$ cat src/rtl/mmio_pkg.sv
// mmio_pkg: shared types and defaults for the MMIO data-side bus controller.
//   mmio_state_t  : controller FSM states
//   *_DEF         : default memory-map / peripheral geometry
//   idx_width()   : channel index width, $clog2(n) with a floor of 1
package mmio_pkg;

  typedef enum logic [2:0] {
    IDLE,
    MEM,
    MEM_RD,
    PER,
    RESP
  } mmio_state_t;

  localparam int unsigned MMIO_BASE_DEF = 1021;
  localparam int unsigned N_PERIPH_DEF  = 3;
  localparam int unsigned PERIPH_W_DEF  = 16;

  function automatic int unsigned idx_width(input int unsigned n);
    return (n > 1) ? $clog2(n) : 1;
  endfunction

endpackage

$ cat src/rtl/mmio_timeout_cnt.sv
// mmio_timeout_cnt: peripheral acknowledge timeout counter.
// Only instantiated when PERIPH_TIMEOUT_EN is defined.
// Ports:
//   clk, rst_n  : clock, asynchronous active-low reset
//   i_clear     : synchronous clear (held while not waiting on a peripheral)
//   i_enable    : count one waiting cycle
//   o_expired   : count has reached TIMEOUT_CYC-1
module mmio_timeout_cnt #(
  parameter int unsigned TIMEOUT_CYC = 16
) (
  input  logic clk,
  input  logic rst_n,
  input  logic i_clear,
  input  logic i_enable,
  output logic o_expired
);

  localparam int unsigned CNT_W = (TIMEOUT_CYC > 1) ? $clog2(TIMEOUT_CYC) : 1;

  logic [CNT_W-1:0] r_cnt;

  assign o_expired = (r_cnt == CNT_W'(TIMEOUT_CYC - 1));

  always_ff @(posedge clk or negedge rst_n) begin
    if (!rst_n) begin
      r_cnt <= '0;
    end else if (i_clear) begin
      r_cnt <= '0;
    end else if (i_enable && !o_expired) begin
      r_cnt <= r_cnt + 1'b1;
    end
  end

endmodule

$ cat src/rtl/mmio_bus_ctrl.sv
// mmio_bus_ctrl: MEM-stage data bus controller. Routes each CPU data access
// either to the synchronous data RAM (mem0) or to one of N_PERIPH
// memory-mapped peripheral channels at word addresses MMIO_BASE+i, runs a
// req/ack handshake with the peripheral and stalls the pipeline until done.
// Optional feature macro: PERIPH_TIMEOUT_EN (peripheral ack timeout -> d_err).
// Ports:
//   clk, rst_n                 : clock, asynchronous active-low reset
//   d_req/d_rw/daddr_in/ddata_w: CPU request, direction, address, write data
//   ddata_r/d_done/d_err       : response data, completion pulse, error flag
//   d_stall                    : pipeline stall (d_req & ~d_done)
//   mem0_en/rw/addr/dw, mem0_dr: data RAM strobe, controls and read data
//   per_req/per_rw/per_dout    : one-hot peripheral request, direction, data
//   per_din/per_ack            : packed peripheral read data, acknowledges
module mmio_bus_ctrl
  import mmio_pkg::*;
#(
  parameter int unsigned ADDR_W      = 32,
  parameter int unsigned DATA_W      = 32,
  parameter int unsigned PERIPH_W    = PERIPH_W_DEF,
  parameter int unsigned N_PERIPH    = N_PERIPH_DEF,
  parameter int unsigned MMIO_BASE   = MMIO_BASE_DEF,
  parameter int unsigned TIMEOUT_CYC = 16
) (
  input  logic                         clk,
  input  logic                         rst_n,
  input  logic                         d_req,
  input  logic                         d_rw,
  input  logic [ADDR_W-1:0]            daddr_in,
  input  logic [DATA_W-1:0]            ddata_w,
  output logic [DATA_W-1:0]            ddata_r,
  output logic                         d_done,
  output logic                         d_stall,
  output logic                         d_err,
  output logic                         mem0_en,
  output logic                         mem0_rw,
  output logic [ADDR_W-1:0]            mem0_addr,
  output logic [DATA_W-1:0]            mem0_dw,
  input  logic [DATA_W-1:0]            mem0_dr,
  output logic [N_PERIPH-1:0]          per_req,
  output logic                         per_rw,
  output logic [PERIPH_W-1:0]          per_dout,
  input  logic [N_PERIPH*PERIPH_W-1:0] per_din,
  input  logic [N_PERIPH-1:0]          per_ack
);

  localparam int unsigned IDX_W = idx_width(N_PERIPH);

  mmio_state_t        r_state;
  logic               r_rw;
  logic [IDX_W-1:0]   r_idx;

  logic               w_hit;
  logic [IDX_W-1:0]   w_idx;
  logic               w_ack;
  logic               w_expired;
  logic [DATA_W-1:0]  w_per_rdata;

  assign w_hit = (daddr_in >= ADDR_W'(MMIO_BASE)) &&
                 (daddr_in <  ADDR_W'(MMIO_BASE + N_PERIPH));
  assign w_idx = IDX_W'(daddr_in - ADDR_W'(MMIO_BASE));

  // per_req is one-hot on the active channel, so masking with it ignores
  // acknowledges from every other channel.
  assign w_ack = |(per_ack & per_req);

  assign d_stall = d_req & ~d_done;

  always_comb begin
    w_per_rdata = '0;
    for (int unsigned i = 0; i < N_PERIPH; i++) begin
      if (r_idx == IDX_W'(i)) begin
        w_per_rdata = DATA_W'(per_din[i*PERIPH_W +: PERIPH_W]);
      end
    end
  end

`ifdef PERIPH_TIMEOUT_EN
  logic w_tmo_clr;
  logic w_tmo_en;

  assign w_tmo_clr = (r_state != PER);
  assign w_tmo_en  = (r_state == PER) && !w_ack;

  mmio_timeout_cnt #(
    .TIMEOUT_CYC(TIMEOUT_CYC)
  ) u_timeout_cnt (
    .clk      (clk),
    .rst_n    (rst_n),
    .i_clear  (w_tmo_clr),
    .i_enable (w_tmo_en),
    .o_expired(w_expired)
  );
`else
  logic w_unused_timeout;

  assign w_unused_timeout = (TIMEOUT_CYC != 0);
  assign w_expired        = 1'b0;
`endif

  // Outputs are loaded on the transition into the state that drives them,
  // so each strobe is registered and aligned with that state.
  always_ff @(posedge clk or negedge rst_n) begin
    if (!rst_n) begin
      r_state   <= IDLE;
      r_rw      <= 1'b0;
      r_idx     <= '0;
      ddata_r   <= '0;
      d_done    <= 1'b0;
      d_err     <= 1'b0;
      mem0_en   <= 1'b0;
      mem0_rw   <= 1'b0;
      mem0_addr <= '0;
      mem0_dw   <= '0;
      per_req   <= '0;
      per_rw    <= 1'b0;
      per_dout  <= '0;
    end else begin
      case (r_state)
        IDLE: begin
          if (d_req) begin
            r_rw <= d_rw;
            if (w_hit) begin
              r_idx    <= w_idx;
              per_req  <= N_PERIPH'(1) << w_idx;
              per_rw   <= d_rw;
              per_dout <= ddata_w[PERIPH_W-1:0];
              r_state  <= PER;
            end else begin
              mem0_en   <= 1'b1;
              mem0_rw   <= d_rw;
              mem0_addr <= daddr_in;
              mem0_dw   <= ddata_w;
              r_state   <= MEM;
            end
          end
        end
        MEM: begin
          mem0_en   <= 1'b0;
          mem0_rw   <= 1'b0;
          mem0_addr <= '0;
          mem0_dw   <= '0;
          if (r_rw) begin
            d_done  <= 1'b1;
            r_state <= RESP;
          end else begin
            r_state <= MEM_RD;
          end
        end
        MEM_RD: begin
          ddata_r <= mem0_dr;
          d_done  <= 1'b1;
          r_state <= RESP;
        end
        PER: begin
          if (w_ack || w_expired) begin
            per_req  <= '0;
            per_rw   <= 1'b0;
            per_dout <= '0;
            d_done   <= 1'b1;
            r_state  <= RESP;
            // an ack on the timeout cycle takes priority over the error
            if (w_ack) begin
              ddata_r <= r_rw ? '0 : w_per_rdata;
            end else begin
              d_err <= 1'b1;
            end
          end
        end
        RESP: begin
          d_done  <= 1'b0;
          d_err   <= 1'b0;
          ddata_r <= '0;
          r_state <= IDLE;
        end
        default: r_state <= IDLE;
      endcase
    end
  end

endmodule

$ cat config.mk
export PLATFORM = asap7
export DESIGN_NAME = mmio_bus_ctrl
export DESIGN_NICKNAME = d
export VERILOG_FILES = /design/src/rtl/mmio_pkg.sv /design/src/rtl/mmio_timeout_cnt.sv /design/src/rtl/mmio_bus_ctrl.sv
export SDC_FILE = /design/constraint.sdc
export NUM_CORES = 1
export LEC_CHECK = 0
export BUFFER_PORTS_ARGS = -buffer_cell BUFx4_ASAP7_75t_R
export CAP_MARGIN = 20
export CORE_ASPECT_RATIO = 0.8
export CORE_MARGIN = 1
export CORE_UTILIZATION = 46
export CORNER = WC
export DETAILED_ROUTE_END_ITERATION = 10
export PLACE_DENSITY = 0.8
export SLEW_MARGIN = 40
export SYNTH_ARGS = -nofsm -noshare
export SYNTH_HDL_FRONTEND = slang
export SYNTH_SLANG_ARGS = --single-unit
$ cat constraint.sdc
# times in ps, capacitances in fF
create_clock -name clk -period 430 [get_ports clk]
set_input_delay 64.5 -clock clk [delete_from_list [all_inputs] [get_ports clk]]
set_output_delay 64.5 -clock clk [all_outputs]
set_load 1 [all_outputs]
==> impl_metrics.ini, run 1 <==
[synthesis]
yosysUniqueCellTypes = 34
yosysTopAreaCell = DFFASRHQNx1
syn_inst = 661
yosys_warnings = 1
netlist_top_cells_area = DFFASRHQNx1 50%, OAI21x1 8.3%, OA21x2 7.3%, INVx1 6.2%, AO21x1 4.6%
synth_top_area_share_pct = 50.2
synth_seq_cells = 125
synth_seq_area_share_pct = 50.2
netlist_area_um2 = 94.5
avgSynthCellArea_um2 = 0.143

[pwr]
power_density_nw_per_um2 = 11100
p_leak_nw = 1580
ir_drop_v = 0.00763

[worst_setup_path]
reg2reg_to = mem0_addr[16]
cpLargestDelayFamily = compound AO/OA/AOI/OAI gates
r2r-start = r_state[1]
path_buf_inv = 1
crit_path_max_fanout = 24
path_class = register to register
cp-end-kind = register
reg2reg_depth = 5
crit_arrival_ps = 508
worstPathRequired_ps = 518
critPathSlowestCell = DFFASRHQNx1
r2r_slack_ps = 9
crit_chain = AND3x2 > NAND2x2 > AO31x2 > BUFx6f > OA21x2
max_stage_delay_ps = 118
cp-start-kind = register

[floorplan]
die_height_um = 14.8
die_area_um2 = 267
fp.coreArea_um2 = 203
rows = 47
die-width_um = 18.0
ioPinCount = 272
start_util_pct = 46.6

[sta]
setup_violations = 0
layout_setup_ws_ps = 9.49
fmax_ghz = 2.38
drv_slew = 0
fin_crit_sh_pct = 97.8
final_hold_viol_count = 0
rsz0062_at_grt = no
fin_skew_ps = 7.37
period_minus_slack_ps = 421
whs_ps = 10.3
tightest_slew_ps = 146
slew_headroom_pct = 54.5

[routing]
drt-initial-drc-count = 181
wl_per_cell_um = 1.95
wl_m4_um = 369
dr.pass1.iters = 4
wl_um = 2420
wl_m2_um = 799
route.detailed.drc = 0
final_antenna_net_count = 0
vias_per_cell = 6.42
vias = 7943
wl_m3_um = 1110

[cells_and_area]
seq_area_um2 = 47.4
fin_cells = 1238
antenna_cells = 0
post-route-cell-area_um2 = 140
syn_to_final_growth_pct = 47.9
fin_util_pct = 68.9
fillers = 1014
drive_above_1_share_pct = 47.5
fin_nets = 1282
multi_input_area_um2 = 35.0
layout_commonest_cell = BUFx4
mostFrequentLayoutCells = 270 x BUFx4, 134 x INVx1, 125 x DFFASRHQNx1, 125 x TIEHIx1, 100 x BUFx2

[cts]
cts_tree = done
numCtsBuffers = 17
clk_pin_slew_worst_paths_ps = 23
clkSinkCount = 125
htree_num_levels = 4
cts_root_buffer = BUFx4
clk_path_buf_depth = 2
clk_latency_ps = 121

[global_route]
grt_max_degree = 35
overflow = 0
grt_pass1_wl_um = 3730
grt_pass1_vias = 7481
grtUsageTotal_pct = 11.0

[placed_design]
dp.cells = 1122
io_buffers = 270
post-place-ws_ps = -32.5
gp_congestion = 0.564
place_area_um2 = 128
hpwl_um = 1850

[flow_run]
cap_viol_max_count = 0

[worst_hold_path]
min_from = ddata_w[12]
min_to = per_dout[12]
hold_path.class = primary input to register
worstHoldPathCells = 3

[run_status]
status = finished clean
[metrics by stage]
step                      setup TNS (ps)  power [mW]
after floorplan                        0       0.977
after global placement             -1595        1.23
after detailed placement           -1965        1.25
after CTS                              0        1.55
after global routing                   0        1.61
final                                  0        1.55
[what timing repair did]
action | in CTS | in global routing
hold buffers | 81 | 2
endpoints found under the setup margin | 0 | 14
resized for setup | 0 | 2
hold endpoints to repair | 119 | 2
setup buffers | 0 | 1
[area by class of cell]
cell class                      count  share of cell area, %
Sequential cell                   125                   33.9
Multi-Input combinational cell    333                   25.0
Clock inverter                      9                  0.647
Timing Repair Buffer              394                   27.1
Clock buffer                       23                   3.20
Tap cell                           94                   1.96
Inverter                          134                   4.19
Tie cell                          126                   3.94
[sequential cells by signal (all words and copies together), names as in the netlist]
register	cells
r_state	3
ddata_r	32
mem0_en	1
mem0_dw	32
mem0_rw	1
r_idx	2
mem0_addr	32
per_req	3
d_done	1
r_rw	1
per_dout	16
per_rw	1
[tightest hold or removal path, cell delays in order]
cell	delay, ps
BUFx2	23
BUFx4	38
AO32x1	31
[worst max path at each step]
stage,to,start,cells after the start
6_report,mem0_addr[16],r_state[1],5
5_1_grt,per_dout[8],r_state[1],5
4_1_cts,mem0_dw[30],r_state[1],5
3_5_place_dp,mem0_dw[29],daddr_in[30],7
3_3_place_gp,mem0_dw[31],daddr_in[30],7
2_1_floorplan,per_dout[0],daddr_in[30],8
[cells by family after synthesis]
group / count (synthesis) / synth area share [%]
XOR/XNOR: 1 / 0.170
AO/OA/AOI/OAI: 245 / 28.1
other: 2 / 0.0926
buffers and inverters: 201 / 12.8
flip-flops: 125 / 50.2
AND/OR/NAND/NOR: 87 / 8.61
[synthesized netlist by cell type (all sizes together)]
| cell | instances |
|---|---|
| AO31 | 1 |
| TIEHI | 1 |
| OA22 | 1 |
| NOR3 | 1 |
| AO32 | 36 |
| NOR2 | 7 |
| AND3 | 21 |
| NAND2 | 9 |
| OAI21 | 67 |
| OR3 | 1 |
| BUF | 67 |
| AND4 | 1 |
| OA21 | 68 |
| AND2 | 35 |
| OR5 | 1 |
| OR4 | 7 |
| AOI22 | 1 |
| OA222 | 1 |
| XNOR2 | 1 |
| DFFASRHQN | 125 |
| INV | 134 |
| TIELO | 1 |
| AND5 | 1 |
| AOI21 | 4 |
| AO22 | 16 |
| OR2 | 3 |
| AO21 | 50 |
[routing by layer]
metal  track usage, %  up-vias  part of all wire [%]
M3               21.0      633                    46
M2               23.6     4153                    33
M6                  0        0                     0
M1                  -     2989                     -
M4               6.18      168                    15
M7                  0        -                     0
M5               3.50        0                   5.6
[report_power, final]
| group | total, mW | switching [mW] | internal [mW] |
|---|---|---|---|
| Clock | 0.295 | 0.117 | 0.177 |
| Sequential | 0.493 | 0.0744 | 0.418 |
| Combinational | 0.762 | 0.323 | 0.438 |
| Total | 1.55 | 0.514 | 1.03 |
Note: power is estimated with default switching activity, not from simulation.
==> inputs of run 2 (changes only) <==
REMOVE_ABC_BUFFERS = 1   (was unset)
==> run 2 against run 1 <==
  * Clock power down 4%
  * Sequential share of layout area up 0.064 points
  * Power about the same
  * Register-to-register slack better by 3 ps
  * Sequential power about the same
  * Wire length up 1.4%
  * First-iteration DRC count up 42%
  * Cell count about the same
  * Critical endpoint is now ddata_r[0]
  * Largest power group unchanged
==> impl_metrics.ini, run 2 (synthesized netlist as in run 1, its figures left out) <==
[pwr]
power_density_nw_per_um2 = 11100
ir_drop_v = 0.00658
p_leak_nw = 1580

[sta]
final_hold_viol_count = 0
slew_headroom_pct = 49.8
finalSetupTns_ps = 0
rsz0062_at_grt = no
setup_violations = 0
period_minus_slack_ps = 418
tightest_slew_ps = 161
fmax_ghz = 2.39
fin_crit_sh_pct = 97.2
drv_slew = 0
fin_skew_ps = 7.08

[worst_setup_path]
max_stage_delay_ps = 105
cpLargestDelayFamily = simple AND/OR/NAND/NOR gates
crit_path_max_fanout = 32
critPathSlowestCell = DFFASRHQNx1
worstPathRequired_ps = 541
path_depth = 7
path_class = register to register
cp-start-kind = register
path_buf_inv = 2
crit_chain = BUFx3 > AND3x1 > NOR2x1 > BUFx6f > AO32x1 > AND2x2 > AO21x1
reg2reg_depth = 7
cp-end-kind = register
crit_arrival_ps = 529

[global_route]
grt_use_m2_pct = 25.0
use_m3_pct = 20.6
gr-max-usage-layer = M2
grt_pass1_vias = 7596
overflow = 0
grtUsageTotal_pct = 11.0
grt_pass1_wl_um = 3770
grt_max_degree = 48
grt_use_m4_pct = 5.11

[cells_and_area]
fin_nets = 1281
fillers = 966
mostFrequentLayoutCells = 270 x BUFx4, 134 x INVx1, 125 x DFFASRHQNx1, 125 x TIEHIx1, 96 x BUFx2
layout_commonest_cell = BUFx4
fin_util_pct = 68.8
top_regs = ddata_r (32), mem0_addr (32), mem0_dw (32)
drive_above_1_share_pct = 47.2
syn_to_final_growth_pct = 47.7
multi_input_area_um2 = 34.9
antenna_cells = 0
fin_cells = 1237
seq_area_um2 = 47.4

[routing]
vias = 8048
wl_um = 2450
route.detailed.drc = 0
wl_m3_um = 1110
drt-initial-drc-count = 257
dr.pass1.iters = 4
wl_per_cell_um = 1.98
final_antenna_net_count = 0
vias_per_cell = 6.51
wl_m4_um = 357
wl_m2_um = 807

[floorplan]
die-width_um = 18.0
rows = 47
die_area_um2 = 267
die_height_um = 14.8
ioPinCount = 272
start_util_pct = 46.6
fp.coreArea_um2 = 203

[cts]
clk_pin_slew_worst_paths_ps = 23
clk_latency_ps = 122
clkSinkCount = 125
numCtsBuffers = 17
cts_root_buffer = BUFx4
clk_path_buf_depth = 2
cts_tree = done
htree_num_levels = 4

[placed_design]
dp.cells = 1121
hpwl_um = 1840
io_buffers = 270
gp_congestion = 0.587

[worst_hold_path]
worstHoldPathCells = 3
hold_path.class = primary input to register

[run_status]
status = finished clean

[flow_run]
cap_viol_max_count = 0
## run 2: cell types whose count changed in the layout (fill, tap and decap cells not counted), sizes merged
cell	change
INV	+2
BUF	-3
## run 2: worst reg2reg max path: stages (launching register included)
cell,delay (ps)
DFFASRHQNx1,105
BUFx3,46
AND3x1,56
NOR2x1,30
BUFx6f,45
AO32x1,61
AND2x2,32
AO21x1,33
## run 2: stage by stage
| stage | total power [mW] | setup WS, ps | instance area (µm²) | hold slack, ps |
|---|---|---|---|---|
| finish | 1.55 | 12.0 | 140 | 9.62 |
| global route | 1.61 | 2.70 | 140 | 2.20 |
| CTS | 1.55 | 7.29 | 139 | 0.473 |
| detailed placement | 1.26 | -34.9 | 128 | 83.5 |
| global placement | 1.24 | -25.4 | 128 | 81.9 |
| floorplan | 0.974 | -366 | 93.6 | 36.3 |
## run 2: metal layers
layer  part of all wire (%)  up-vias
M7                        0        -
M6                        0        0
M5                      7.3        2
M4                       15      180
M3                       45      722
M2                       33     4157
M1                        -     2987
## run 2: final timing paths
check                           startpoint            end  slack, ps
max in group asynchronous            rst_n  mem0_addr[23]        282
worst min register to register     mem0_en        mem0_en         82
worst max register to register  r_state[1]     ddata_r[0]         12
worst min-delay path            ddata_w[3]    per_dout[3]         10
min in group asynchronous            rst_n       r_idx[1]         11
worst max-delay path            r_state[1]     ddata_r[0]         12
## run 2: what timing repair did
item | in CTS | in global routing
endpoints found under the hold margin | 149 | 3
endpoints found under the setup margin | 0 | 14
setup buffers | 0 | 2
hold buffers | 79 | 3
resized for setup | 0 | 2
## run 2: layout make-up
| type | count | area share, % |
|---|---|---|
| Clock buffer | 21 | 2.94 |
| Tie cell | 126 | 3.95 |
| Clock inverter | 11 | 0.721 |
| Multi-Input combinational cell | 333 | 25.0 |
| Timing Repair Buffer | 393 | 27.2 |
| Inverter | 134 | 4.20 |
| Sequential cell | 125 | 34.0 |
| Tap cell | 94 | 1.96 |
## run 2: where the power goes
part | internal, mW | switching [mW]
Clock | 0.165 | 0.117
Combinational | 0.445 | 0.328
Sequential | 0.418 | 0.0736
==> inputs of run 3 (changes only) <==
==> constraint.sdc (replaced) <==
# times in ps, capacitances in fF
create_clock -name clk -period 430 [get_ports clk]
set_input_delay 86 -clock clk [delete_from_list [all_inputs] [get_ports clk]]
set_output_delay 86 -clock clk [all_outputs]
set_load 1 [all_outputs]
==> run 3 against run 2 <==
  * Critical path depth decreased by 2
  * Die area stayed put
  * Clock power hardly changed
  * Design area down 4.2%
  * Global-route usage fell by 0.59 points
  * Clock-buffer cell count up 3
  * Critical endpoint is now per_dout[11]
  * Combinational power is 2.8% lower
  * Largest power group unchanged
  * Maximum frequency decreased by 0.48%
==> impl_metrics.ini, run 3 (synthesized netlist as in run 1, its figures left out) <==
[worst_setup_path]
crit_end = per_dout[11]
path_class = register to register
cp-end-kind = register
crit_path_max_fanout = 20
r2r-start = r_state[0]
cp-start-kind = register
reg2reg_to = per_dout[11]
crit_start = r_state[0]
r2r_slack_ps = 10
worstPathRequired_ps = 517
crit_arrival_ps = 507
reg2reg_depth = 5

[cts]
clk_path_buf_depth = 2
cts_root_buffer = BUFx4
clk_latency_ps = 120
cts_tree = done
htree_num_levels = 4
clk_pin_slew_worst_paths_ps = 22
numCtsBuffers = 17
clkSinkCount = 125

[sta]
slew_headroom_pct = 49.4
setup_violations = 0
whs_ps = 6.70
fmax_ghz = 2.38
fin_skew_ps = 7.32
fin_crit_sh_pct = 97.7
period_minus_slack_ps = 420
tightest_slew_ps = 162
final_hold_viol_count = 0
rsz0062_at_grt = no
drv_slew = 0
layout_setup_ws_ps = 10.0

[cells_and_area]
fin_cells = 1160
syn_to_final_growth_pct = 41.5
drive_above_1_share_pct = 43.4
seq_area_um2 = 47.4
multi_input_area_um2 = 34.9
post-route-cell-area_um2 = 134
mostFrequentLayoutCells = 270 x BUFx4, 134 x INVx1, 125 x DFFASRHQNx1, 125 x TIEHIx1, 68 x OA21x2
layout_commonest_cell = BUFx4
antenna_cells = 0
fillers = 1045
fin_nets = 1205
top_regs = ddata_r (32), mem0_addr (32), mem0_dw (32)

[placed_design]
place_area_um2 = 128
hpwl_um = 1810
post-place-ws_ps = -63.3
gp_congestion = 0.581
dp.cells = 1123
io_buffers = 270

[floorplan]
rows = 47
start_util_pct = 46.6
die-width_um = 18.0
die_height_um = 14.8
die_area_um2 = 267
ioPinCount = 272
fp.coreArea_um2 = 203

[global_route]
grt_max_degree = 44
grtUsageTotal_pct = 10.5
overflow = 0
grt_pass1_vias = 7255
grt_pass1_wl_um = 3590

[pwr]
total_power_mw = 1.53
p_leak_nw = 1510
ir_drop_v = 0.00609
power_switching_uw = 502
pwr-share-seq_pct = 32.2
power_density_nw_per_um2 = 11400
p_int_mw = 1.02
clockPowerShare_pct = 18.5
switching_share_pct = 32.9
p_comb_share_pct = 49.3

[routing]
vias_per_cell = 6.59
wl_per_cell_um = 1.99
wl_m3_um = 991
final_antenna_net_count = 0
dr.pass1.iters = 2
wl_m2_um = 805
drt-initial-drc-count = 208
wl_um = 2300
route.detailed.drc = 0
vias = 7650
wl_m4_um = 330

[worst_hold_path]
hold_path.class = primary input to register

[flow_run]
cap_viol_max_count = 0

[run_status]
status = finished clean
==> run 3: power groups by stage <==
stage | clock [mW] | combinational, mW | sequential, mW
2_1_floorplan | 0 | 0.486 | 0.487
3_3_place_gp | 0 | 0.737 | 0.498
3_5_place_dp | 0 | 0.754 | 0.495
4_1_cts | 0.286 | 0.755 | 0.491
5_1_grt | 0.295 | 0.792 | 0.497
6_report | 0.283 | 0.752 | 0.491
==> run 3: metal layers <==
layer | vias to the layer above | part of all wire, % | track usage (%)
M1 | 2834 | - | -
M2 | 3998 | 35 | 24.4
M3 | 638 | 43 | 18.5
M4 | 180 | 14 | 4.92
M5 | 0 | 7.6 | 4.12
M6 | 0 | 0 | 0
M7 | - | 0 | 0
==> run 3: cell type report <==
type | instances | share of cell area (%)
clock buffer | 24 | 3.37
sequential | 125 | 35.4
clock inverter | 7 | 0.458
multi-input combinational | 333 | 26.1
tap | 94 | 2.05
tie | 126 | 4.12
timing repair buffer | 317 | 24.0
inverter | 134 | 4.38
==> run 3: critical path, stage by stage (launching register included) <==
cell and delay (ps):
DFFASRHQNx1 108, AND3x1 62, BUFx2 44, AND4x2 55, AND3x4 62, AO32x1 49
==> run 3: worst min path at each step <==
| stage | from | to | cells after the start |
|---|---|---|---|
| finish | ddata_w[15] | per_dout[15] | 2 |
| global route | ddata_w[1] | per_dout[1] | 2 |
| CTS | rst_n | ddata_r[14] | 2 |
| detailed placement | mem0_en | mem0_en | 1 |
| global placement | mem0_en | mem0_en | 1 |
| floorplan | rst_n | d_done | 0 |
==> run 3: stage by stage <==
step	setup TNS [ps]	utilization, %
after floorplan	-25998	-
after global placement	-4342	63.0
after detailed placement	-4822	63.1
after CTS	0	65.7
after global routing	0	65.9
final	0	65.9
==> run 3: what timing repair did <==
action | 4_1_cts | 5_1_grt
hold endpoints to repair | 40 | 7
resized for setup | 0 | 2
setup buffers | 0 | 1
endpoints found under the setup margin | 0 | 14
hold buffers | 1 | 4
